This design was run with modified .lib files in place of the original ASAP7 PDK's. Gate delays, capacitances and power were changed (see the excerpt below), so these are not the results of the original ASAP7. The PDK's .lef, .gds and wire RC files are unchanged.

### src/rtl/dram_arb_pkg.sv
// Shared types and field positions for the DRAM command arbiter.
// Write control words are {len[7:0], addr[31:0]}, where len is the beat count minus one.
package dram_arb_pkg;

    typedef enum logic {GRANT_READ, GRANT_WRITE} grant_e;

    typedef enum logic [1:0] {IDLE, KICK, RUN} state_e;

    localparam int unsigned WR_LEN_MSB  = 39;
    localparam int unsigned WR_LEN_LSB  = 32;
    localparam int unsigned WR_ADDR_MSB = 31;
    localparam int unsigned WR_WORD_W   = WR_LEN_MSB + 1;

    // len is beats-1, so 255 maps to 256 beats; 32 bits cannot overflow.
    function automatic logic [31:0] wr_beats(input logic [WR_LEN_MSB-WR_LEN_LSB:0] len);
        return {24'b0, len} + 32'd1;
    endfunction

endpackage

### src/rtl/cmd_fifo_sync.sv
// Synchronous first-word-fall-through FIFO with registered full/empty flags.
// A pop frees its slot before a push in the same cycle, so push+pop while full is accepted.
module cmd_fifo_sync #(
    parameter int unsigned WIDTH = 40,
    parameter int unsigned DEPTH = 4
) (
    input  logic             clk,
    input  logic             rst,
    input  logic             push,
    input  logic [WIDTH-1:0] wdata,
    input  logic             pop,
    output logic [WIDTH-1:0] rdata,
    output logic             full,
    output logic             empty,
    output logic             drop
);

    localparam int unsigned AW = $clog2(DEPTH);
    localparam logic [AW:0] DEPTH_CNT = (AW + 1)'(DEPTH);

    logic [WIDTH-1:0] mem_q [DEPTH];
    logic [AW-1:0]    wr_ptr_q, rd_ptr_q;
    logic [AW:0]      count_q, count_d;
    logic             full_q, empty_q;
    logic             do_push, do_pop;

    assign do_pop  = pop & ~empty_q;
    assign do_push = push & (~full_q | do_pop);
    assign drop    = push & ~do_push;

    always_comb begin
        count_d = count_q;
        case ({do_push, do_pop})
            2'b10:   count_d = count_q + 1'b1;
            2'b01:   count_d = count_q - 1'b1;
            default: count_d = count_q;
        endcase
    end

    always_ff @(posedge clk or posedge rst) begin
        if (rst) begin
            wr_ptr_q <= '0;
            rd_ptr_q <= '0;
            count_q  <= '0;
            full_q   <= 1'b0;
            empty_q  <= 1'b1;
        end else begin
            if (do_push) wr_ptr_q <= wr_ptr_q + 1'b1;
            if (do_pop)  rd_ptr_q <= rd_ptr_q + 1'b1;
            count_q <= count_d;
            full_q  <= (count_d == DEPTH_CNT);
            empty_q <= (count_d == '0);
        end
    end

    always_ff @(posedge clk) begin
        if (do_push) mem_q[wr_ptr_q] <= wdata;
    end

    assign rdata = mem_q[rd_ptr_q];
    assign full  = full_q;
    assign empty = empty_q;

endmodule

### src/rtl/dram_cmd_arbiter.sv
// Shares the DRAM command port between the HDMI prefetch reader and the UDP frame writer.
// Round-robin arbitration with an urgent-read override bounded by a write anti-starvation guard.
module dram_cmd_arbiter
    import dram_arb_pkg::*;
#(
    parameter int unsigned WR_FIFO_DEPTH  = 4,
    parameter int unsigned MAX_URGENT_RUN = 8
) (
    input  logic                 clk,
    input  logic                 rst,
    input  logic                 rd_kick,
    input  logic [31:0]          rd_addr,
    input  logic [31:0]          rd_num,
    input  logic                 rd_urgent,
    output logic                 rd_busy,
    input  logic [WR_WORD_W-1:0] wr_ctrl_in,
    input  logic                 wr_ctrl_we,
    output logic                 wr_ctrl_full,
    output logic                 m_kick,
    input  logic                 m_busy,
    output logic                 m_write,
    output logic [31:0]          m_addr,
    output logic [31:0]          m_num,
    output logic                 wr_drop
);

    localparam int unsigned URG_W = $clog2(MAX_URGENT_RUN + 1);
    localparam logic [URG_W-1:0] URG_MAX = URG_W'(MAX_URGENT_RUN);

    state_e               state_q, state_d;
    grant_e               last_grant_q, last_grant_d;
    logic [URG_W-1:0]     urgent_run_q, urgent_run_d;
    logic                 rd_busy_q, rd_busy_d;
    logic                 m_write_q, m_write_d;
    logic [31:0]          m_addr_q, m_addr_d;
    logic [31:0]          m_num_q, m_num_d;
    logic                 wr_drop_q;

    logic [WR_WORD_W-1:0] fifo_rdata;
    logic                 fifo_full, fifo_empty, fifo_drop;
    logic                 rp, wp, starve_guard;
    logic                 grant_rd, grant_wr, grant_urgent;

    cmd_fifo_sync #(
        .WIDTH(WR_WORD_W),
        .DEPTH(WR_FIFO_DEPTH)
    ) u_wr_fifo (
        .clk  (clk),
        .rst  (rst),
        .push (wr_ctrl_we),
        .wdata(wr_ctrl_in),
        .pop  (grant_wr),
        .rdata(fifo_rdata),
        .full (fifo_full),
        .empty(fifo_empty),
        .drop (fifo_drop)
    );

    assign rp           = rd_kick & ~rd_busy_q;
    assign wp           = ~fifo_empty;
    assign starve_guard = wp & (urgent_run_q >= URG_MAX);

    always_comb begin
        grant_rd     = 1'b0;
        grant_wr     = 1'b0;
        grant_urgent = 1'b0;
        if (state_q == IDLE) begin
            if (rp & rd_urgent & ~starve_guard) begin
                grant_rd     = 1'b1;
                grant_urgent = 1'b1;
            end else if (rp & wp) begin
                if (last_grant_q == GRANT_WRITE) grant_rd = 1'b1;
                else                             grant_wr = 1'b1;
            end else if (rp) begin
                grant_rd = 1'b1;
            end else if (wp) begin
                grant_wr = 1'b1;
            end
        end
    end

    always_ff @(posedge clk or posedge rst) begin
        if (rst) state_q <= IDLE;
        else     state_q <= state_d;
    end

    always_comb begin
        state_d = state_q;
        unique case (state_q)
            IDLE:    if (grant_rd | grant_wr) state_d = KICK;
            KICK:    if (m_busy) state_d = RUN;
            RUN:     if (!m_busy) state_d = IDLE;
            default: state_d = IDLE;
        endcase
    end

    always_comb begin
        m_kick = 1'b0;
        if (state_q == KICK) m_kick = 1'b1;
    end

    always_comb begin
        m_write_d    = m_write_q;
        m_addr_d     = m_addr_q;
        m_num_d      = m_num_q;
        last_grant_d = last_grant_q;
        urgent_run_d = urgent_run_q;
        rd_busy_d    = rd_busy_q;
        if (grant_rd) begin
            m_write_d    = 1'b0;
            m_addr_d     = rd_addr;
            m_num_d      = rd_num;
            last_grant_d = GRANT_READ;
            rd_busy_d    = 1'b1;
            if (!grant_urgent)                urgent_run_d = '0;
            else if (urgent_run_q != URG_MAX) urgent_run_d = urgent_run_q + 1'b1;
        end else if (grant_wr) begin
            m_write_d    = 1'b1;
            m_addr_d     = fifo_rdata[WR_ADDR_MSB:0];
            m_num_d      = wr_beats(fifo_rdata[WR_LEN_MSB:WR_LEN_LSB]);
            last_grant_d = GRANT_WRITE;
            urgent_run_d = '0;
        end
        if ((state_q == RUN) && !m_busy && !m_write_q) rd_busy_d = 1'b0;
    end

    always_ff @(posedge clk or posedge rst) begin
        if (rst) begin
            m_write_q    <= 1'b0;
            m_addr_q     <= '0;
            m_num_q      <= '0;
            last_grant_q <= GRANT_WRITE;
            urgent_run_q <= '0;
            rd_busy_q    <= 1'b0;
            wr_drop_q    <= 1'b0;
        end else begin
            m_write_q    <= m_write_d;
            m_addr_q     <= m_addr_d;
            m_num_q      <= m_num_d;
            last_grant_q <= last_grant_d;
            urgent_run_q <= urgent_run_d;
            rd_busy_q    <= rd_busy_d;
            wr_drop_q    <= fifo_drop;
        end
    end

    assign rd_busy      = rd_busy_q;
    assign wr_ctrl_full = fifo_full;
    assign m_write      = m_write_q;
    assign m_addr       = m_addr_q;
    assign m_num        = m_num_q;
    assign wr_drop      = wr_drop_q;

endmodule
### config.mk
export PLATFORM = asap7
export DESIGN_NAME = dram_cmd_arbiter
export DESIGN_NICKNAME = d
export VERILOG_FILES = /design/src/rtl/dram_arb_pkg.sv /design/src/rtl/cmd_fifo_sync.sv /design/src/rtl/dram_cmd_arbiter.sv
export SDC_FILE = /design/constraint.sdc
export NUM_CORES = 1
export LEC_CHECK = 0
export BUFFER_PORTS_ARGS = -buffer_cell BUFx2_ASAP7_75t_R
export CAP_MARGIN = 0
export CORE_AREA = 1 1 24.5 24.7
export CORNER = TC
export CTS_CLUSTER_DIAMETER = 15
export CTS_CLUSTER_SIZE = 20
export DETAILED_ROUTE_END_ITERATION = 10
export DIE_AREA = 0 0 25.5 25.7
export PLACE_DENSITY = 0.53
export SLEW_MARGIN = 20
export SYNTH_ARGS = -nofsm -noshare
export SYNTH_HDL_FRONTEND = slang
export SYNTH_SLANG_ARGS = --single-unit
export TC_NLDM_LIB_FILES = /design/modified/asap7sc7p5t_AO_RVT_TT_nldm_211120.lib /design/modified/asap7sc7p5t_INVBUF_RVT_TT_nldm_220122.lib /design/modified/asap7sc7p5t_OA_RVT_TT_nldm_211120.lib /design/modified/asap7sc7p5t_SIMPLE_RVT_TT_nldm_211120.lib /design/modified/asap7sc7p5t_SEQ_RVT_TT_nldm_220123.lib
### constraint.sdc
# times in ps, capacitances in fF
create_clock -name clk -period 900 [get_ports clk]
set_input_delay 90 -clock clk [delete_from_list [all_inputs] [get_ports clk]]
set_output_delay 90 -clock clk [all_outputs]
set_load 3 [all_outputs]
### asap7_excerpts/config.mk
# Some lines of asap7/config.mk
# The design's config.mk overrides what is set with ?=.
export DONT_USE_CELLS          = *x1p*_ASAP7* *xp*_ASAP7*
export DONT_USE_CELLS          += SDF* ICG*
export MIN_ROUTING_LAYER       ?= M2
export MIN_CLK_ROUTING_LAYER   ?= M4
export MAX_ROUTING_LAYER       ?= M7
### asap7_excerpts/tech.lef
# Some lines of asap7/lef/asap7_tech_1x_201209.lef
LAYER M2
  TYPE ROUTING ;
  DIRECTION HORIZONTAL ;
  WIDTH 0.018 ;
  PITCH 0.045 0.036 ;
END M2
LAYER M3
  TYPE ROUTING ;
  DIRECTION VERTICAL ;
  PITCH 0.036 ;
  WIDTH 0.018 ;
END M3
LAYER M4
  TYPE ROUTING ;
  DIRECTION HORIZONTAL ;
  PITCH 0.048 ;
  WIDTH 0.024 ;
END M4
LAYER M5
  TYPE ROUTING ;
  DIRECTION VERTICAL ;
  PITCH 0.048 ;
  WIDTH 0.024 ;
END M5
LAYER M6
  TYPE ROUTING ;
  DIRECTION HORIZONTAL ;
  PITCH 0.064 ;
  WIDTH 0.032 ;
END M6
LAYER M7
  TYPE ROUTING ;
  DIRECTION VERTICAL ;
  PITCH 0.064 ;
  WIDTH 0.032 ;
  TYPE ROUTING ;
  DIRECTION VERTICAL ;
END M7
# Some lines of asap7/lef/asap7sc7p5t_28_R_1x_220121a.lef
SITE asap7sc7p5t
  CLASS CORE ;
  SIZE 0.054 BY 0.270 ;
END asap7sc7p5t
### asap7_excerpts/setRC.tcl
# Some lines of asap7/setRC.tcl
# Resistance in kohm and capacitance in fF, per um of wire. Final timing uses extracted values instead.
set_layer_rc -layer M2 -resistance 4.62311E-02 -capacitance 1.84542E-01
set_layer_rc -layer M3 -resistance 3.63251E-02 -capacitance 1.53955E-01
set_layer_rc -layer M4 -resistance 2.03083E-02 -capacitance 1.89434E-01
set_layer_rc -layer M5 -resistance 1.93005E-02 -capacitance 1.71593E-01
set_layer_rc -layer M6 -resistance 1.18619E-02 -capacitance 1.76146E-01
set_layer_rc -layer M7 -resistance 1.25311E-02 -capacitance 1.47030E-01
set_wire_rc -signal -resistance 3.23151E-02 -capacitance 1.73323E-01
set_wire_rc -clock -resistance 5.13971E-02 -capacitance 1.44549E-01
### asap7_excerpts/modified/cells.lib
/* modified .lib (not the original values) */
/* An excerpt, not the whole library; the values are the modified ones that the flow read. Cells:
   for some kinds of gate, the type with the most total area after synthesis of the first run. Some
   cells of the worst setup path after layout of the first run are included. Delay tables are given
   for some arcs of that path, cut to the rows and columns near its slews and loads. Where several
   tables fit an arc's edges, the slowest sets its delay; tables that set no delay on this path are
   left out. Further tables are examples, with their first few index points only. Units and nominal
   conditions, the same in each file, are given once. Other cells, attributes and tables are
   omitted. */
/* /design/modified/asap7sc7p5t_AO_RVT_TT_nldm_211120.lib (modified) */
library (asap7sc7p5t_AO_RVT_TT_nldm_211120) {
  delay_model : table_lookup;
  capacitive_load_unit (1,ff);
  leakage_power_unit : "1pW";
  time_unit : "1ps";
  voltage_unit : "1V";
  nom_voltage : 0.7;
  lu_table_template (delay_template_7x7_x1) {
    variable_1 : input_net_transition;
    variable_2 : total_output_net_capacitance;
  }
  power_lut_template (power_template_7x7_x1) {
    variable_1 : input_transition_time;
    variable_2 : total_output_net_capacitance;
  }
  cell (AO21x1_ASAP7_75t_R) {
    area : 0.08748;
    leakage_power () {
      value : 104.346;
    }
    pin (Y) {
      direction : output;
      function : "(A1 * A2) + (B)";
      max_capacitance : 46.08;
      timing () {
        related_pin : "B";
        timing_sense : positive_unate;
        timing_type : combinational;
        when : "(!A1 * A2)";
        cell_fall (delay_template_7x7_x1) {
          index_1 ("20, 40, 80, 160");
          index_2 ("0.72, 1.44");
          values ( \
            "21.171, 23.7778", \
            "24.8899, 27.5846", \
            "30.2281, 33.0478", \
            "37.9353, 40.9566" \
          );
        }
      }
      internal_power () {
        related_pin : "B";
        when : "(!A1 * !A2)";
        rise_power (power_template_7x7_x1) {
          index_1 ("5, 10");
          index_2 ("0.72, 1.44");
          values ( \
            "0.0778254, 0.080947", \
            "0.0746222, 0.0775675" \
          );
        }
      }
    }
    pin (A1) {
      direction : input;
      capacitance : 0.572706;
      rise_capacitance : 0.572706;
      fall_capacitance : 0.563903;
    }
    pin (A2) {
      direction : input;
      capacitance : 0.587121;
      rise_capacitance : 0.587121;
      fall_capacitance : 0.586698;
    }
    pin (B) {
      direction : input;
      capacitance : 0.587859;
      rise_capacitance : 0.581445;
      fall_capacitance : 0.587859;
    }
  }
}
/* /design/modified/asap7sc7p5t_INVBUF_RVT_TT_nldm_220122.lib (modified) */
library (asap7sc7p5t_INVBUF_RVT_TT_nldm_211120) {
  lu_table_template (delay_template_7x7_x1) {
    variable_1 : input_net_transition;
    variable_2 : total_output_net_capacitance;
  }
  cell (BUFx2_ASAP7_75t_R) {
    area : 0.0729;
    leakage_power () {
      value : 73.67;
    }
    pin (Y) {
      direction : output;
      function : "A";
      max_capacitance : 92.16;
    }
    pin (A) {
      direction : input;
      capacitance : 0.528936;
      rise_capacitance : 0.528936;
      fall_capacitance : 0.528888;
    }
  }
  cell (BUFx6f_ASAP7_75t_R) {
    area : 0.1458;
    pin (Y) {
      direction : output;
      function : "A";
      max_capacitance : 184.32;
      timing () {
        related_pin : "A";
        timing_sense : positive_unate;
        timing_type : combinational;
        cell_rise (delay_template_7x7_x1) {
          index_1 ("80, 160");
          index_2 ("46.08, 92.16");
          values ( \
            "84.8979, 127.114", \
            "97.7385, 140.028" \
          );
        }
      }
    }
    pin (A) {
      direction : input;
      capacitance : 1.19084;
      rise_capacitance : 1.18967;
      fall_capacitance : 1.19084;
    }
  }
  cell (INVx1_ASAP7_75t_R) {
    area : 0.04374;
    leakage_power () {
      value : 45.0197;
    }
    pin (Y) {
      direction : output;
      function : "!A";
      max_capacitance : 46.08;
      timing () {
        related_pin : "A";
        timing_sense : negative_unate;
        timing_type : combinational;
        cell_rise (delay_template_7x7_x1) {
          index_1 ("5, 10");
          index_2 ("0.72, 1.44");
          values ( \
            "6.49272, 9.25077", \
            "8.1774, 10.9189" \
          );
        }
      }
    }
    pin (A) {
      direction : input;
      capacitance : 0.570334;
      rise_capacitance : 0.570334;
      fall_capacitance : 0.570075;
    }
  }
}
/* /design/modified/asap7sc7p5t_OA_RVT_TT_nldm_211120.lib (modified) */
library (asap7sc7p5t_OA_RVT_TT_nldm_211120) {
  lu_table_template (delay_template_7x7_x1) {
    variable_1 : input_net_transition;
    variable_2 : total_output_net_capacitance;
  }
  cell (OA211x2_ASAP7_75t_R) {
    area : 0.11664;
    leakage_power () {
      value : 93.4831;
    }
    pin (Y) {
      direction : output;
      function : "(A1 * B * C) + (A2 * B * C)";
      max_capacitance : 92.16;
      timing () {
        related_pin : "A1";
        timing_sense : positive_unate;
        timing_type : combinational;
        cell_rise (delay_template_7x7_x1) {
          index_1 ("5, 10");
          index_2 ("1.44, 2.88");
          values ( \
            "25.7887, 29.8929", \
            "27.17, 31.2792" \
          );
        }
      }
    }
    pin (A1) {
      direction : input;
      capacitance : 0.419759;
      rise_capacitance : 0.415486;
      fall_capacitance : 0.419759;
    }
    pin (A2) {
      direction : input;
      capacitance : 0.444541;
      rise_capacitance : 0.44432;
      fall_capacitance : 0.444541;
    }
    pin (B) {
      direction : input;
      capacitance : 0.338678;
      rise_capacitance : 0.338678;
      fall_capacitance : 0.333292;
    }
    pin (C) {
      direction : input;
      capacitance : 0.34783;
      rise_capacitance : 0.34783;
      fall_capacitance : 0.340436;
    }
  }
}
/* /design/modified/asap7sc7p5t_SIMPLE_RVT_TT_nldm_211120.lib (modified) */
library (asap7sc7p5t_SIMPLE_RVT_TT_nldm_211120) {
  lu_table_template (delay_template_7x7_x1) {
    variable_1 : input_net_transition;
    variable_2 : total_output_net_capacitance;
  }
  power_lut_template (power_template_7x7_x1) {
    variable_1 : input_transition_time;
    variable_2 : total_output_net_capacitance;
  }
  cell (AND3x1_ASAP7_75t_R) {
    area : 0.08748;
    leakage_power () {
      value : 50.38;
    }
    pin (Y) {
      direction : output;
      function : "(A * B * C)";
      max_capacitance : 46.08;
    }
    pin (A) {
      direction : input;
      capacitance : 0.548472;
      rise_capacitance : 0.547865;
      fall_capacitance : 0.548472;
    }
    pin (B) {
      direction : input;
      capacitance : 0.514304;
      rise_capacitance : 0.514304;
      fall_capacitance : 0.503224;
    }
    pin (C) {
      direction : input;
      capacitance : 0.51363;
      rise_capacitance : 0.51363;
      fall_capacitance : 0.501528;
    }
  }
  cell (AND4x1_ASAP7_75t_R) {
    area : 0.10206;
    pin (Y) {
      direction : output;
      function : "(A * B * C * D)";
      max_capacitance : 46.08;
      timing () {
        related_pin : "D";
        timing_sense : positive_unate;
        timing_type : combinational;
        cell_rise (delay_template_7x7_x1) {
          index_1 ("40, 80");
          index_2 ("5.76, 11.52, 23.04, 46.08");
          values ( \
            "60.4974, 84.5755, 131.941, 226.409", \
            "65.0216, 89.2698, 136.681, 231.115" \
          );
        }
      }
    }
    pin (A) {
      direction : input;
      capacitance : 0.552997;
      rise_capacitance : 0.551921;
      fall_capacitance : 0.552997;
    }
    pin (B) {
      direction : input;
      capacitance : 0.513845;
      rise_capacitance : 0.513845;
      fall_capacitance : 0.503287;
    }
    pin (C) {
      direction : input;
      capacitance : 0.510853;
      rise_capacitance : 0.510853;
      fall_capacitance : 0.498564;
    }
    pin (D) {
      direction : input;
      capacitance : 0.528034;
      rise_capacitance : 0.528034;
      fall_capacitance : 0.515966;
    }
  }
  cell (FAx1_ASAP7_75t_R) {
    area : 0.20412;
    leakage_power () {
      value : 120.948;
    }
    pin (CON) {
      direction : output;
      function : "(!A * !B) + (!A * !CI) + (!B * !CI)";
      max_capacitance : 46.08;
      timing () {
        related_pin : "A";
        timing_sense : negative_unate;
        timing_type : combinational;
        cell_rise (delay_template_7x7_x1) {
          index_1 ("5, 10");
          index_2 ("0.72, 1.44");
          values ( \
            "27.5896, 35.6829", \
            "29.8877, 38.0583" \
          );
        }
      }
    }
    pin (SN) {
      direction : output;
      function : "(A * B * !CI) + (A * !B * CI) + (!A * B * CI) + (!A * !B * !CI)";
      max_capacitance : 46.08;
    }
    pin (A) {
      direction : input;
      capacitance : 1.93658;
      rise_capacitance : 1.93269;
      fall_capacitance : 1.93658;
    }
    pin (B) {
      direction : input;
      capacitance : 2.11651;
      rise_capacitance : 2.11561;
      fall_capacitance : 2.11651;
    }
    pin (CI) {
      direction : input;
      capacitance : 1.58413;
      rise_capacitance : 1.58184;
      fall_capacitance : 1.58413;
    }
  }
  cell (NAND2x1_ASAP7_75t_R) {
    area : 0.08748;
    leakage_power () {
      value : 83.9367;
    }
    pin (Y) {
      direction : output;
      function : "(!A) + (!B)";
      max_capacitance : 46.08;
      timing () {
        related_pin : "A";
        timing_sense : negative_unate;
        timing_type : combinational;
        cell_rise (delay_template_7x7_x1) {
          index_1 ("40, 80");
          index_2 ("0.72, 1.44");
          values ( \
            "30.2907, 35.9548", \
            "41.4515, 49.4834" \
          );
        }
      }
    }
    pin (A) {
      direction : input;
      capacitance : 1.16842;
      rise_capacitance : 1.16842;
      fall_capacitance : 1.12569;
    }
    pin (B) {
      direction : input;
      capacitance : 1.16859;
      rise_capacitance : 1.16683;
      fall_capacitance : 1.16859;
    }
  }
  cell (NOR2x1_ASAP7_75t_R) {
    area : 0.08748;
    leakage_power () {
      value : 73.8565;
    }
    pin (Y) {
      direction : output;
      function : "(!A * !B)";
      max_capacitance : 46.08;
      timing () {
        related_pin : "B";
        timing_sense : negative_unate;
        timing_type : combinational;
        cell_fall (delay_template_7x7_x1) {
          index_1 ("80, 160, 320");
          index_2 ("0.72, 1.44");
          values ( \
            "25.8412, 33.2294", \
            "34.5283, 44.6098", \
            "46.5481, 60.2679" \
          );
        }
      }
      internal_power () {
        related_pin : "B";
        rise_power (power_template_7x7_x1) {
          index_1 ("5, 10");
          index_2 ("0.72, 1.44, 2.88");
          values ( \
            "0.232643, 0.237202, 0.240478", \
            "0.225267, 0.232283, 0.234229" \
          );
        }
      }
    }
    pin (A) {
      direction : input;
      capacitance : 0.961306;
      rise_capacitance : 0.925193;
      fall_capacitance : 0.961306;
    }
    pin (B) {
      direction : input;
      capacitance : 0.976493;
      rise_capacitance : 0.976493;
      fall_capacitance : 0.974122;
    }
  }
  cell (OR3x1_ASAP7_75t_R) {
    area : 0.08748;
    leakage_power () {
      value : 81.9928;
    }
    pin (Y) {
      direction : output;
      function : "(A) + (B) + (C)";
      max_capacitance : 46.08;
      timing () {
        related_pin : "A";
        timing_sense : positive_unate;
        timing_type : combinational;
        cell_rise (delay_template_7x7_x1) {
          index_1 ("5, 10, 20");
          index_2 ("0.72, 1.44");
          values ( \
            "11.442, 14.0739", \
            "12.8831, 15.51", \
            "15.3556, 17.9889" \
          );
        }
      }
    }
    pin (A) {
      direction : input;
      capacitance : 0.514613;
      rise_capacitance : 0.514613;
      fall_capacitance : 0.512788;
    }
    pin (B) {
      direction : input;
      capacitance : 0.481164;
      rise_capacitance : 0.471316;
      fall_capacitance : 0.481164;
    }
    pin (C) {
      direction : input;
      capacitance : 0.481413;
      rise_capacitance : 0.470647;
      fall_capacitance : 0.481413;
    }
  }
  cell (TIEHIx1_ASAP7_75t_R) {
    area : 0.04374;
    leakage_power () {
      value : 0.68393;
    }
    pin (H) {
      direction : output;
      function : "1";
    }
  }
  cell (XNOR2x2_ASAP7_75t_R) {
    area : 0.16038;
    leakage_power () {
      value : 134.826;
    }
    pin (Y) {
      direction : output;
      function : "(A * B) + (!A * !B)";
      max_capacitance : 92.16;
      timing () {
        related_pin : "A";
        timing_sense : positive_unate;
        timing_type : combinational;
        when : "B";
        cell_rise (delay_template_7x7_x1) {
          index_1 ("5, 10");
          index_2 ("1.44, 2.88");
          values ( \
            "29.7177, 34.733", \
            "31.2845, 36.2992" \
          );
        }
      }
    }
    pin (A) {
      direction : input;
      capacitance : 1.06019;
      rise_capacitance : 1.05555;
      fall_capacitance : 1.06019;
    }
    pin (B) {
      direction : input;
      capacitance : 1.02498;
      rise_capacitance : 1.02498;
      fall_capacitance : 0.910989;
    }
  }
}
/* /design/modified/asap7sc7p5t_SEQ_RVT_TT_nldm_220123.lib (modified) */
library (asap7sc7p5t_SEQ_RVT_TT_nldm_220123) {
  lu_table_template (delay_template_7x7) {
    variable_1 : input_net_transition;
    variable_2 : total_output_net_capacitance;
  }
  power_lut_template (passive_power_template_7x1) {
    variable_1 : input_transition_time;
  }
  cell (DFFASRHQNx1_ASAP7_75t_R) {
    area : 0.37908;
    pin (QN) {
      direction : output;
      function : "IQN";
      max_capacitance : 46.08;
      timing () {
        related_pin : "CLK";
        timing_sense : non_unate;
        timing_type : rising_edge;
        cell_fall (delay_template_7x7) {
          index_1 ("20, 40");
          index_2 ("1.44, 2.88, 5.76");
          values ( \
            "72.6994, 83.1521, 98.5984", \
            "79.2142, 89.67, 105.121" \
          );
        }
      }
    }
    pin (CLK) {
      direction : input;
      capacitance : 0.55085;
      rise_capacitance : 0.55085;
      fall_capacitance : 0.548704;
    }
    pin (D) {
      direction : input;
      capacitance : 0.668398;
      rise_capacitance : 0.668398;
      fall_capacitance : 0.664918;
    }
    pin (RESETN) {
      direction : input;
      capacitance : 0.88035;
      rise_capacitance : 0.88035;
      fall_capacitance : 0.877416;
    }
    pin (SETN) {
      direction : input;
      capacitance : 1.28455;
      rise_capacitance : 1.28192;
      fall_capacitance : 1.28455;
    }
    ff (IQN,IQNN) {
      clear : "!SETN";
      clocked_on : "CLK";
      next_state : "!D";
      preset : "!RESETN";
    }
  }
  cell (DFFHQNx1_ASAP7_75t_R) {
    area : 0.2916;
    leakage_power () {
      value : 142.437;
    }
    pin (QN) {
      direction : output;
      function : "IQN";
      max_capacitance : 46.08;
    }
    pin (CLK) {
      direction : input;
      capacitance : 0.564936;
      rise_capacitance : 0.564616;
      fall_capacitance : 0.564936;
      internal_power () {
        when : "(!D * !QN)";
        fall_power (passive_power_template_7x1) {
          index_1 ("5, 10");
          values ( \
            "0.614006, 0.610333" \
          );
        }
      }
    }
    pin (D) {
      direction : input;
      capacitance : 0.664998;
      rise_capacitance : 0.664998;
      fall_capacitance : 0.66129;
    }
    ff (IQN,IQNN) {
      clocked_on : "CLK";
      next_state : "!D";
    }
  }
}
(results with the modified .lib)
== The excerpt's cells in the synthesized netlist of the first run ==
{| class="wikitable"
|+ Cells by type
! cell type !! number !! total area (sq um)
|-
| DFFHQNx1 || 160 || 46.656
|-
| DFFASRHQNx1 || 83 || 31.464
|-
| AO21x1 || 187 || 16.359
|-
| NOR2x1 || 168 || 14.697
|-
| OA211x2 || 113 || 13.180
|-
| INVx1 || 172 || 7.523
|-
| NAND2x1 || 85 || 7.436
|-
| BUFx2 || 48 || 3.499
|-
| OR3x1 || 34 || 2.974
|-
| BUFx6f || 20 || 2.916
|-
| AND3x1 || 11 || 0.962
|-
| XNOR2x2 || 4 || 0.642
|-
| AND4x1 || 6 || 0.612
|-
| FAx1 || 1 || 0.204
|-
| TIEHIx1 || 1 || 0.044
|-
| types not in the excerpt (25) || 113 || 14.507
|-
| total || 1206 || 163.675
|}

== Cell delays on the worst setup path of the routed design of the first run ==
Loads are pin plus wire capacitance. Wire resistance can move a delay away from a plain table lookup.

* Path type: reg-to-reg
* Clock arrival at the launching flip-flop: 119.5 ps

{| class="wikitable"
|+ Arcs
! cell type !! timing arc !! edges !! input wire delay (ps) !! slew at the input (ps) !! fanout !! load capacitance (fF) !! arc delay (ps) !! output arrival (ps)
|-
| DFFASRHQNx1 || CLK -> QN || rise -> fall || 0.0 || 23.1 || 5 || 4.06 || 90.2 || 209.7
|-
| NAND2x1 || A -> Y || fall -> rise || 0.8 || 55.0 || 2 || 1.17 || 38.5 || 249.1
|-
| AO21x1 || A2 -> Y || rise -> rise || 0.1 || 38.6 || 6 || 4.88 || 36.1 || 285.2
|-
| AO21x1 || A1 -> Y || rise -> rise || 1.0 || 42.3 || 7 || 5.17 || 36.0 || 322.2
|-
| AND4x1 || D -> Y || rise -> rise || 0.6 || 44.4 || 17 || 15.84 || 101.3 || 424.1
|-
| BUFx6f || A -> Y || rise -> rise || 1.2 || 158.0 || 64 || 63.95 || 103.9 || 529.2
|-
| NOR2x1 || B -> Y || rise -> fall || 22.4 || 164.5 || 1 || 0.76 || 35.4 || 587.0
|-
| AO21x1 || B -> Y || fall -> fall || 0.1 || 40.3 || 1 || 0.73 || 25.0 || 612.0
|}

* Arrival: 612.1 ps
* Required time: 1011.0 ps
* Setup slack: 398.9 ps

(results with the modified .lib)
==> reports/metrics.cfg, run 1 <==
[critical_path]
crit_required_ps=1011
critPathCaptureType=flip-flop
cp_max_fo=64
start_kind=flip-flop
arrival_ps=612
crit_type=flip-flop to flip-flop

[final_layout]
fill_cells=2653
area_delta_synth_final_pct=17.6
multiInputGateArea_sq_um=68.2
finalNetCount=1633
ff_latch_area_sq_um=78.1
drive_gt1_share_pct=32.7
antenna_cells=0

[floorplanning]
core_sq_um=551
die_y_um=25.7
io_pins=179
initial_core_util_pct=29.7
die_area_sq_um=655
row_count=87
die_w_um=25.5

[yosys]
synthSimpleGateAreaFrac_pct=17.0
synth_seq_cells=243
synth_xor_area_share_pct=0.802
ys_warn_count=1
ys_seq_area_share_pct=47.7
synth_compound_area_share_pct=23.7
synthArstFlopShare_pct=34.2
post_synth_main_area_contributors=DFFHQNx1, DFFASRHQNx1, AO21x1, NOR2x1, OA211x2
yosysTopAreaCellShare_pct=28.5
avgSynthCellArea_sq_um=0.136
synthCells=1206
syn_area_sq_um=164
synth_fa_ha_area_share_pct=0.125
synth_comb_area_leader=compound AO/OA/AOI/OAI gates
synth_top_area_cell=DFFHQNx1
synth_ff_type=DFFHQNx1
synth_cell_types=40

[clock_tree]
cts_tree=built
clk_latency_ps=122
postCtsSetupBuffers=0
path_clk_slew_ps=25
cts-root-buf=BUFx8
clk_path_buf_depth=3
clkSinkCount=243
htree_levels=1
cts_buffers=16

[global_routing]
grt_pass1_wl_mm=5.61
track_usage_pct=6.64
grt_pass1_vias=10400
grt_max_degree=90
grt_overflow_total=0

[sta]
rsz0062_at_grt=false
fin_crit_sh_pct=55.7
hold_viol=0
worstMarginPinSlew_ps=230
skew_ps=11.3
finalCriticalPeriod_ps=501
setup_viol=0
fin_setup_tns_ps=0
drv_slew=0
slew_headroom_pct=28.1
timing.fmax_ghz=2.00

[hold_path]
min_path_type=input port to asynchronous set/reset pin

[detailed_routing]
drtPass1Iterations=4
post-route-drc-count=0
drt_iter0_markers=281
drtAntennaViolNets=0
vias=11200
routed_via_density=6.55
wl_per_cell_um=2.16
wirelength_mm=3.68

[pwr]
power_leakage_nw=95.4
irDropWorstVdd_mv=2.37
power_density_mw_per_mm2=9220
p_total_mw=1.77

[run_status]
status=completed

[place]
globalplace.congestion=0.531
place_hpwl_mm=2.36
numPortBuffers=178

[flow_run]
maxCapViolations=0

## where the power goes
group / leakage [nW] / internal (mW) / switching (mW)
combinational: 59.0 / 0.413 / 0.376
sequential: 31.5 / 0.593 / 0.0933
clock: 4.96 / 0.170 / 0.129
## final cells by class
class	instances	share of cell area [%]
tap	174	2.64
clock inverter	2	0.364
multi-input combinational	703	35.4
tie	83	1.89
timing repair buffer	303	12.2
sequential	243	40.6
inverter	172	3.92
clock buffer	26	2.95
## worst max-delay path, cell delays in order (launching register included)
cell and delay, ps:
DFFASRHQNx1 90, NAND2x1 39, AO21x1 36, AO21x1 36, AND4x1 101, BUFx6f 104, NOR2x1 35, AO21x1 25
## Yosys cell counts, drive strengths merged, types with 5 or more instances
master     instances
AO22              27
AND4               6
BUF               87
AND2               5
XNOR2              5
DFFASRHQN         83
NOR2             168
NAND2             85
OA211            113
AND3              12
DFFHQN           160
OA21               7
INV              172
OR3               34
AO21             219
## state kept, by name (all words and copies together) (netlist names), 2 cells and up
signal / count
u_wr_fifo.mem_q: 160
u_wr_fifo.wr_ptr_q: 2
m_num: 32
m_addr: 32
u_wr_fifo.count_q: 3
state_q: 2
urgent_run_q: 4
u_wr_fifo.rd_ptr_q: 2
## path summary, 6_finish.rpt
check | slack (ps) | cells past startpoint | startpoint | endpoint
max in group asynchronous | 665 | 3 | rst | last_grant_q$_DFFE_PP1P_
setup reg to reg | 399 | 7 | urgent_run_q[3]$_DFFE_PP0P_ | u_wr_fifo.mem_q[0][20]$_DFFE_PP_
min in group clk | 11 | 3 | rd_num[16] | m_num[16]$_DFFE_PP0P_
setup / recovery | 399 | 7 | urgent_run_q[3]$_DFFE_PP0P_ | u_wr_fifo.mem_q[0][20]$_DFFE_PP_
hold reg to reg | 63 | 1 | m_num[2]$_DFFE_PP0P_ | m_num[2]$_DFFE_PP0P_
hold / removal | 7 | 2 | rst | m_num[22]$_DFFE_PP0P_
## repair_timing
item / CTS / global route
hold endpoints to repair: 224 / 2
hold buffers: 104 / 2
endpoints found under the setup margin: 0 / 0
gates resized for setup: 0 / 0
## through the flow
step / instances / setup WS [ps] / util [%] / cell area [sq um] / hold WS [ps]
global route: 1706 / 378 / 35.0 / 192 / 2.93
finish: 1706 / 399 / 35.0 / 192 / 7.09
detailed placement: 1568 / 397 / 32.2 / 177 / 64.3
global placement: 1566 / 400 / 32.1 / 177 / 63.0
floorplan: 1288 / 442 / - / 167 / 60.9
CTS: 1700 / 402 / 34.7 / 191 / 0.471
## kinds of logic (layout without fill, tap and decap cells)
family	count (synthesis)	after routing
compound gates	378	378
xor+xnor	8	8
fa+ha+maj	1	1
buf+inv	259	503
flops	243	243
other cells	1	83
simple gates	316	316
## metal layers
layer | vias up | wire [um] | GRT usage (%) | part of all wire [%]
M7 | - | 0 | 0 | 0
M6 | 0 | 0 | 0 | 0
M5 | 0 | 139 | 1.85 | 3.8
M4 | 142 | 246 | 1.61 | 6.7
M3 | 446 | 1720 | 13.1 | 47
M2 | 6086 | 1580 | 15.9 | 43
M1 | 4505 | - | - | -
## layout by cell type, fill, tap and decap left out, types with 2 or more instances in the layout
master	n
BUFx2	293
AO21x1	187
INVx1	171
NOR2x1	168
DFFHQNx1	160
OA211x2	113
NAND2x1	85
DFFASRHQNx1	83
TIEHIx1	83
OR3x1	34
AO21x2	32
AO22x1	27
BUFx16f	14
AND3x1	11
BUFx3	9
OA21x2	7
BUFx6f	7
AND4x1	6
AND2x2	5
XNOR2x2	4
AOI21x1	3
OR2x2	3
BUFx8	3
XOR2x2	2
AOI211x1	2
BUFx24	2
Note: power is estimated with default switching activity, not from simulation.
==> inputs of run 2 (changes only) <==
Clock period 900 ps to 510 ps, I/O delays scaled along.
(results with the modified .lib)
==> run 2 against run 1 <==
Against the previous run:
- via count up 8.4%
- clock power is 75% higher
- die area stayed put
- largest cell class unchanged
- non-clock buffer count is 180 higher
- worst hold slack got worse by 4.2 ps
==> reports/metrics.cfg, run 2 (synthesis gave the netlist of run 1 again) <==
[clock_tree]
path_clk_slew_ps=27  ; +2 ps
cts_resized=0  ; unchanged
htree_levels=1  ; unchanged
postCtsSetupBuffers=0  ; unchanged
clk_path_buf_depth=3  ; unchanged
cts_tree=built
clk_latency_ps=123  ; about the same
cts-root-buf=BUFx8
cts_buffers=16  ; unchanged
clkSinkCount=243  ; unchanged

[critical_path]
slowest_stage=DFFASRHQNx1
cp_max_fo=136  ; +110%
worst-r2r-cell-count=8  ; +1
cp-startpoint=u_wr_fifo.rd_ptr_q[1]$_DFFE_PP0P_
endpoint=m_num[8]$_DFFE_PP0P_
worstPathCellList=BUFx24, NAND2x1, OA211x2, AO21x1, AND4x1, AND3x1, AO221x1, BUFx2
r2r_slack_ps=69  ; -330 ps
r2r_end=m_num[8]$_DFFE_PP0P_
crit_type=flip-flop to flip-flop
start_kind=flip-flop
max_stage_delay_ps=88  ; -15 ps
arrival_ps=547  ; -65 ps
crit_required_ps=617  ; -394 ps
critPathCaptureType=flip-flop
r2r-start=u_wr_fifo.rd_ptr_q[1]$_DFFE_PP0P_

[sta]
timing.fmax_ghz=2.27  ; +14%
skew_ps=12.1  ; +0.757 ps
fin_crit_sh_pct=86.4  ; +31 points
setup_viol=0  ; unchanged
fin_setup_tns_ps=0  ; unchanged
hold_viol=0  ; unchanged
drv_slew=0  ; unchanged
worstMarginPinSlew_ps=224  ; -5.48 ps
finalCriticalPeriod_ps=441  ; -60.5 ps
slew_headroom_pct=29.8  ; +1.7 points
rsz0062_at_grt=false

[final_layout]
top_register=u_wr_fifo.mem_q
finalNetCount=1813  ; +11%
final_common_cell=BUFx2
post-route-util_pct=37.3  ; +2.3 points
fill_cells=2727  ; +2.8%
finalNonFillerCells=1884  ; +10%
final_cell_mix=BUFx2, AO21x1, INVx1
drive_gt1_share_pct=39.7  ; +7.0 points
area_delta_synth_final_pct=25.5
antenna_cells=0  ; unchanged
fin_area_sq_um=205  ; +6.7%
largest_reg_flops=160  ; unchanged

[pwr]
power_density_mw_per_mm2=15700  ; +71%
p_total_mw=3.23  ; +82%
power_leakage_nw=104  ; +8.6%
irDropWorstVdd_mv=4.24  ; +79%

[detailed_routing]
drtAntennaViolNets=0  ; unchanged
drt_iter0_markers=272  ; -3.2%
post-route-drc-count=0  ; unchanged
routed_via_density=6.43  ; -1.9%
wl_per_cell_um=2.03  ; -5.9%
vias=12100  ; +8.4%
drtPass1Iterations=4  ; unchanged
wirelength_mm=3.82  ; +3.9%

[global_routing]
grt_max_degree=137  ; +52%
grt_pass1_vias=11400  ; +9.1%
grt_overflow_total=0  ; unchanged
track_usage_pct=6.96  ; +0.31 points
grt_pass1_wl_mm=5.93  ; +5.7%

[floorplanning]
die_y_um=25.7  ; unchanged
io_pins=179  ; unchanged
core_sq_um=551  ; unchanged
initial_core_util_pct=29.7  ; unchanged
die_w_um=25.5  ; unchanged
row_count=87  ; unchanged
die_area_sq_um=655  ; unchanged

[place]
place_area_sq_um=178  ; +0.58%
dp.cells=1571  ; +0.19%
globalplace.congestion=0.536  ; +0.98%
numPortBuffers=178  ; unchanged
place_hpwl_mm=2.36  ; +0.17%

[run_status]
status=completed

[hold_path]
min_path_type=input port to flip-flop

[flow_run]
maxCapViolations=0  ; unchanged

run 2: cell types whose count changed in the layout (fill, tap and decap cells not counted):
cell / delta
BUFx4f: -1
CKINVDCx5p33: -1
BUFx2: +178
CKINVDCx16: +1
BUFx6f: +2
CKINVDCx11: -1
run 2: per-layer routing:
metal  up-vias  GRT usage [%]  wire length [um]
M1        4861              -                 -
M2        6606           16.8              1640
M3         510           13.9              1800
M4         137           1.54               251
M5           0           1.65               138
M6           0              0                 0
M7           -              0                 0
run 2: stage by stage:
stage / hold slack (ps) / worst slack (ps)
6_report: 2.91 / 69.3
5_1_grt: 0.264 / 38.6
4_1_cts: 0.00210 / 77.9
3_5_place_dp: 63.9 / 109
3_3_place_gp: 63.1 / 113
2_1_floorplan: 52.6 / 90.7
run 2: area by class of cell:
type / count / area, sq um / share of cell area [%]
clock buffer: 25 / 5.60 / 2.73
clock inverter: 1 / 0.437 / 0.213
inverter: 172 / 7.55 / 3.68
multi-input combinational: 703 / 68.2 / 33.2
sequential: 243 / 78.1 / 38.0
tap: 174 / 5.07 / 2.47
tie: 83 / 3.63 / 1.77
timing repair buffer: 483 / 36.7 / 17.9
run 2: worst min-delay path by stage:
stage,start,to,cells past startpoint
finish,wr_ctrl_in[15],u_wr_fifo.mem_q[2][15]$_DFFE_PP_,4
global route,wr_ctrl_in[20],u_wr_fifo.mem_q[3][20]$_DFFE_PP_,4
CTS,wr_ctrl_in[35],u_wr_fifo.mem_q[1][35]$_DFFE_PP_,4
detailed placement,m_num[2]$_DFFE_PP0P_,m_num[2]$_DFFE_PP0P_,1
global placement,m_num[2]$_DFFE_PP0P_,m_num[2]$_DFFE_PP0P_,1
floorplan,m_busy,state_q[1]$_DFFE_PP0P_,1
run 2: where the power goes:
| group | leakage [nW] | total, mW | switching (mW) | internal (mW) |
|---|---|---|---|---|
| sequential | 31.5 | 1.22 | 0.169 | 1.05 |
| combinational | 67.3 | 1.49 | 0.681 | 0.811 |
| clock | 4.91 | 0.523 | 0.227 | 0.297 |
run 2: critical path, delay by kind of cell, from the launching register on:
| family | cells | cell delay, ps |
|---|---|---|
| AND/OR/NAND/NOR | 3 | 126 |
| buffers and inverters | 2 | 91 |
| flip-flops | 1 | 88 |
| AO/OA/AOI/OAI | 3 | 83 |
run 2: timing repair:
action / 4_1_cts / 5_1_grt
hold buffers: 284 / 1
hold endpoints to repair: 284 / 3
endpoints found under the setup margin: 0 / 0
==> inputs of run 3 (changes only) <==
Clock period 510 ps to 490 ps, I/O delays scaled along.
(results with the modified .lib)
==> run 3 against run 2 <==
Against the previous run:
- utilization is 0.88 points higher
- clock-buffer cell count is 2 higher
- fmax is 3.5% higher
- non-clock buffer count is 59 higher
- sequential share of layout area is 0.87 points lower
- worst setup slack worse by 5.2 ps
- die area stayed put
- sequential power is 3% higher
- critical endpoint is now m_addr[24]$_DFFE_PP0P_
- largest power group unchanged
==> reports/metrics.cfg, run 3 (synthesis gave the netlist of run 1 again) <==
[clock_tree]
path_clk_slew_ps=25  ; about the same
clk_path_buf_depth=3  ; unchanged
postCtsSetupBuffers=0  ; unchanged
cts_tree=built
cts_resized=0  ; unchanged
cts_buffers=16  ; unchanged
clk_latency_ps=123  ; about the same
htree_levels=1  ; unchanged
clkSinkCount=243  ; unchanged
cts-root-buf=BUFx8
cts_hold_buffers=322  ; +13%

[final_layout]
largest_reg_flops=160  ; unchanged
final_common_cell=BUFx2
final_cell_mix=BUFx2, AO21x1, INVx1
top_register=u_wr_fifo.mem_q
antenna_cells=0  ; unchanged
area_delta_synth_final_pct=28.4
drive_gt1_share_pct=41.8  ; +2.1 points
finalNetCount=1872  ; +3.3%

[critical_path]
start_kind=flip-flop
cp_num_cells=7  ; -1
max_stage_delay_ps=87  ; about the same
r2r_slack_ps=64  ; -5 ps
cp-startpoint=state_q[0]$_DFFE_PP0P_
crit_required_ps=602  ; -15 ps
r2r-start=state_q[0]$_DFFE_PP0P_
critPathCaptureType=flip-flop
arrival_ps=537  ; -10 ps
worstPathCellList=AND2x2, AND3x1, INVx1, AO21x1, OA211x2, AO21x2, BUFx2
critical-path-top-delay-family=compound AO/OA/AOI/OAI gates
crit_buf_inv=2  ; unchanged
crit_type=flip-flop to flip-flop
worst-r2r-cell-count=7  ; -1
slowest_stage=OA211x2
cp_max_fo=37  ; -73%

[sta]
timing.fmax_ghz=2.35  ; +3.5%
worst_slack_ps=64.1  ; -5.22 ps
drv_slew=0  ; unchanged
worstMarginPinSlew_ps=224  ; -0.894 ps
fin_crit_sh_pct=86.9  ; +0.51 points
rsz0062_at_grt=false
fin_setup_tns_ps=0  ; unchanged
hold_viol=0  ; unchanged
finalCriticalPeriod_ps=426  ; -14.8 ps
slew_headroom_pct=30.1  ; +0.28 points
skew_ps=11.6  ; -0.455 ps
setup_viol=0  ; unchanged

[place]
globalplace.congestion=0.539  ; +0.58%
dp_slack_ps=102  ; -7.04 ps
place_hpwl_mm=2.35  ; -0.53%
numPortBuffers=178  ; unchanged

[detailed_routing]
m2_length_mm=1.57  ; -4.1%
wirelength_mm=3.81  ; -0.37%
wl_m3_mm=1.87  ; +3.8%
dr_wl_m4_um=223  ; -11%
vias=12200  ; +0.66%
post-route-drc-count=0  ; unchanged
drtPass1Iterations=4  ; unchanged
drt_iter0_markers=287  ; +5.5%
wl_per_cell_um=1.96  ; -3.5%
drtAntennaViolNets=0  ; unchanged
routed_via_density=6.27  ; -2.5%

[global_routing]
grt_pass1_vias=11600  ; +2.3%
grt_overflow_total=0  ; unchanged
track_usage_pct=6.93  ; -0.030 points
grt_pass1_wl_mm=5.91  ; -0.27%
grt_max_degree=81  ; -41%

[pwr]
power_leakage_nw=106  ; +2.4%
power_density_mw_per_mm2=16300  ; +3.4%
irDropWorstVdd_mv=4.33  ; +2.0%

[floorplanning]
core_sq_um=551  ; unchanged
row_count=87  ; unchanged
die_w_um=25.5  ; unchanged
die_y_um=25.7  ; unchanged
die_area_sq_um=655  ; unchanged
initial_core_util_pct=29.7  ; unchanged
io_pins=179  ; unchanged

[hold_path]
hp-start=wr_ctrl_in[19]
min_path_cells=4  ; unchanged
min_path_type=input port to flip-flop

[flow_run]
maxCapViolations=0  ; unchanged

[run_status]
status=completed

## run 3: path summary, 6_finish.rpt
check / endpoint
max in group asynchronous: last_grant_q$_DFFE_PP1P_
hold / removal: u_wr_fifo.mem_q[1][19]$_DFFE_PP_
setup reg to reg: m_addr[24]$_DFFE_PP0P_
setup / recovery: m_addr[24]$_DFFE_PP0P_
hold reg to reg: m_num[2]$_DFFE_PP0P_
min in group asynchronous: m_num[25]$_DFFE_PP0P_
## run 3: cell type report
cell class / instances / area, sq um
inverters: 172 / 7.55
multi-input cells: 703 / 68.2
clock buffers: 27 / 5.74
clock inverters: 1 / 0.437
tie cells: 83 / 3.63
well taps: 174 / 5.07
flip-flops and latches: 243 / 78.1
repair buffers: 542 / 41.4
fillers: 2721 / 340
## run 3: per-layer routing
layer | track usage, % | share of wire [%] | up-vias
M1 | - | - | 4981
M2 | 15.8 | 41 | 6612
M3 | 14.4 | 49 | 459
M4 | 1.42 | 5.9 | 142
M5 | 2.02 | 3.9 | 0
M6 | 0 | 0 | 0
M7 | 0 | 0 | -
## run 3: power breakdown
group | switching, mW | internal, mW
Clock | 0.239 | 0.314
Combinational | 0.723 | 0.883
Sequential | 0.172 | 1.09
## run 3: metrics by stage
stage	cell area [sq um]	total power, mW	hold WS [ps]	utilization (%)	std cells
CTS	208	3.44	-42.4	37.8	1923
finish	210	3.42	4.03	38.2	1945
floorplan	167	2.60	50.6	-	1288
global placement	178	2.70	63.0	32.4	1573
detailed placement	178	2.70	63.7	32.4	1573
global route	210	3.56	0.312	38.2	1945
## run 3: worst min-delay path: stages
cell and delay, ps:
BUFx2 20, BUFx2 25, BUFx2 31, AO21x1 20
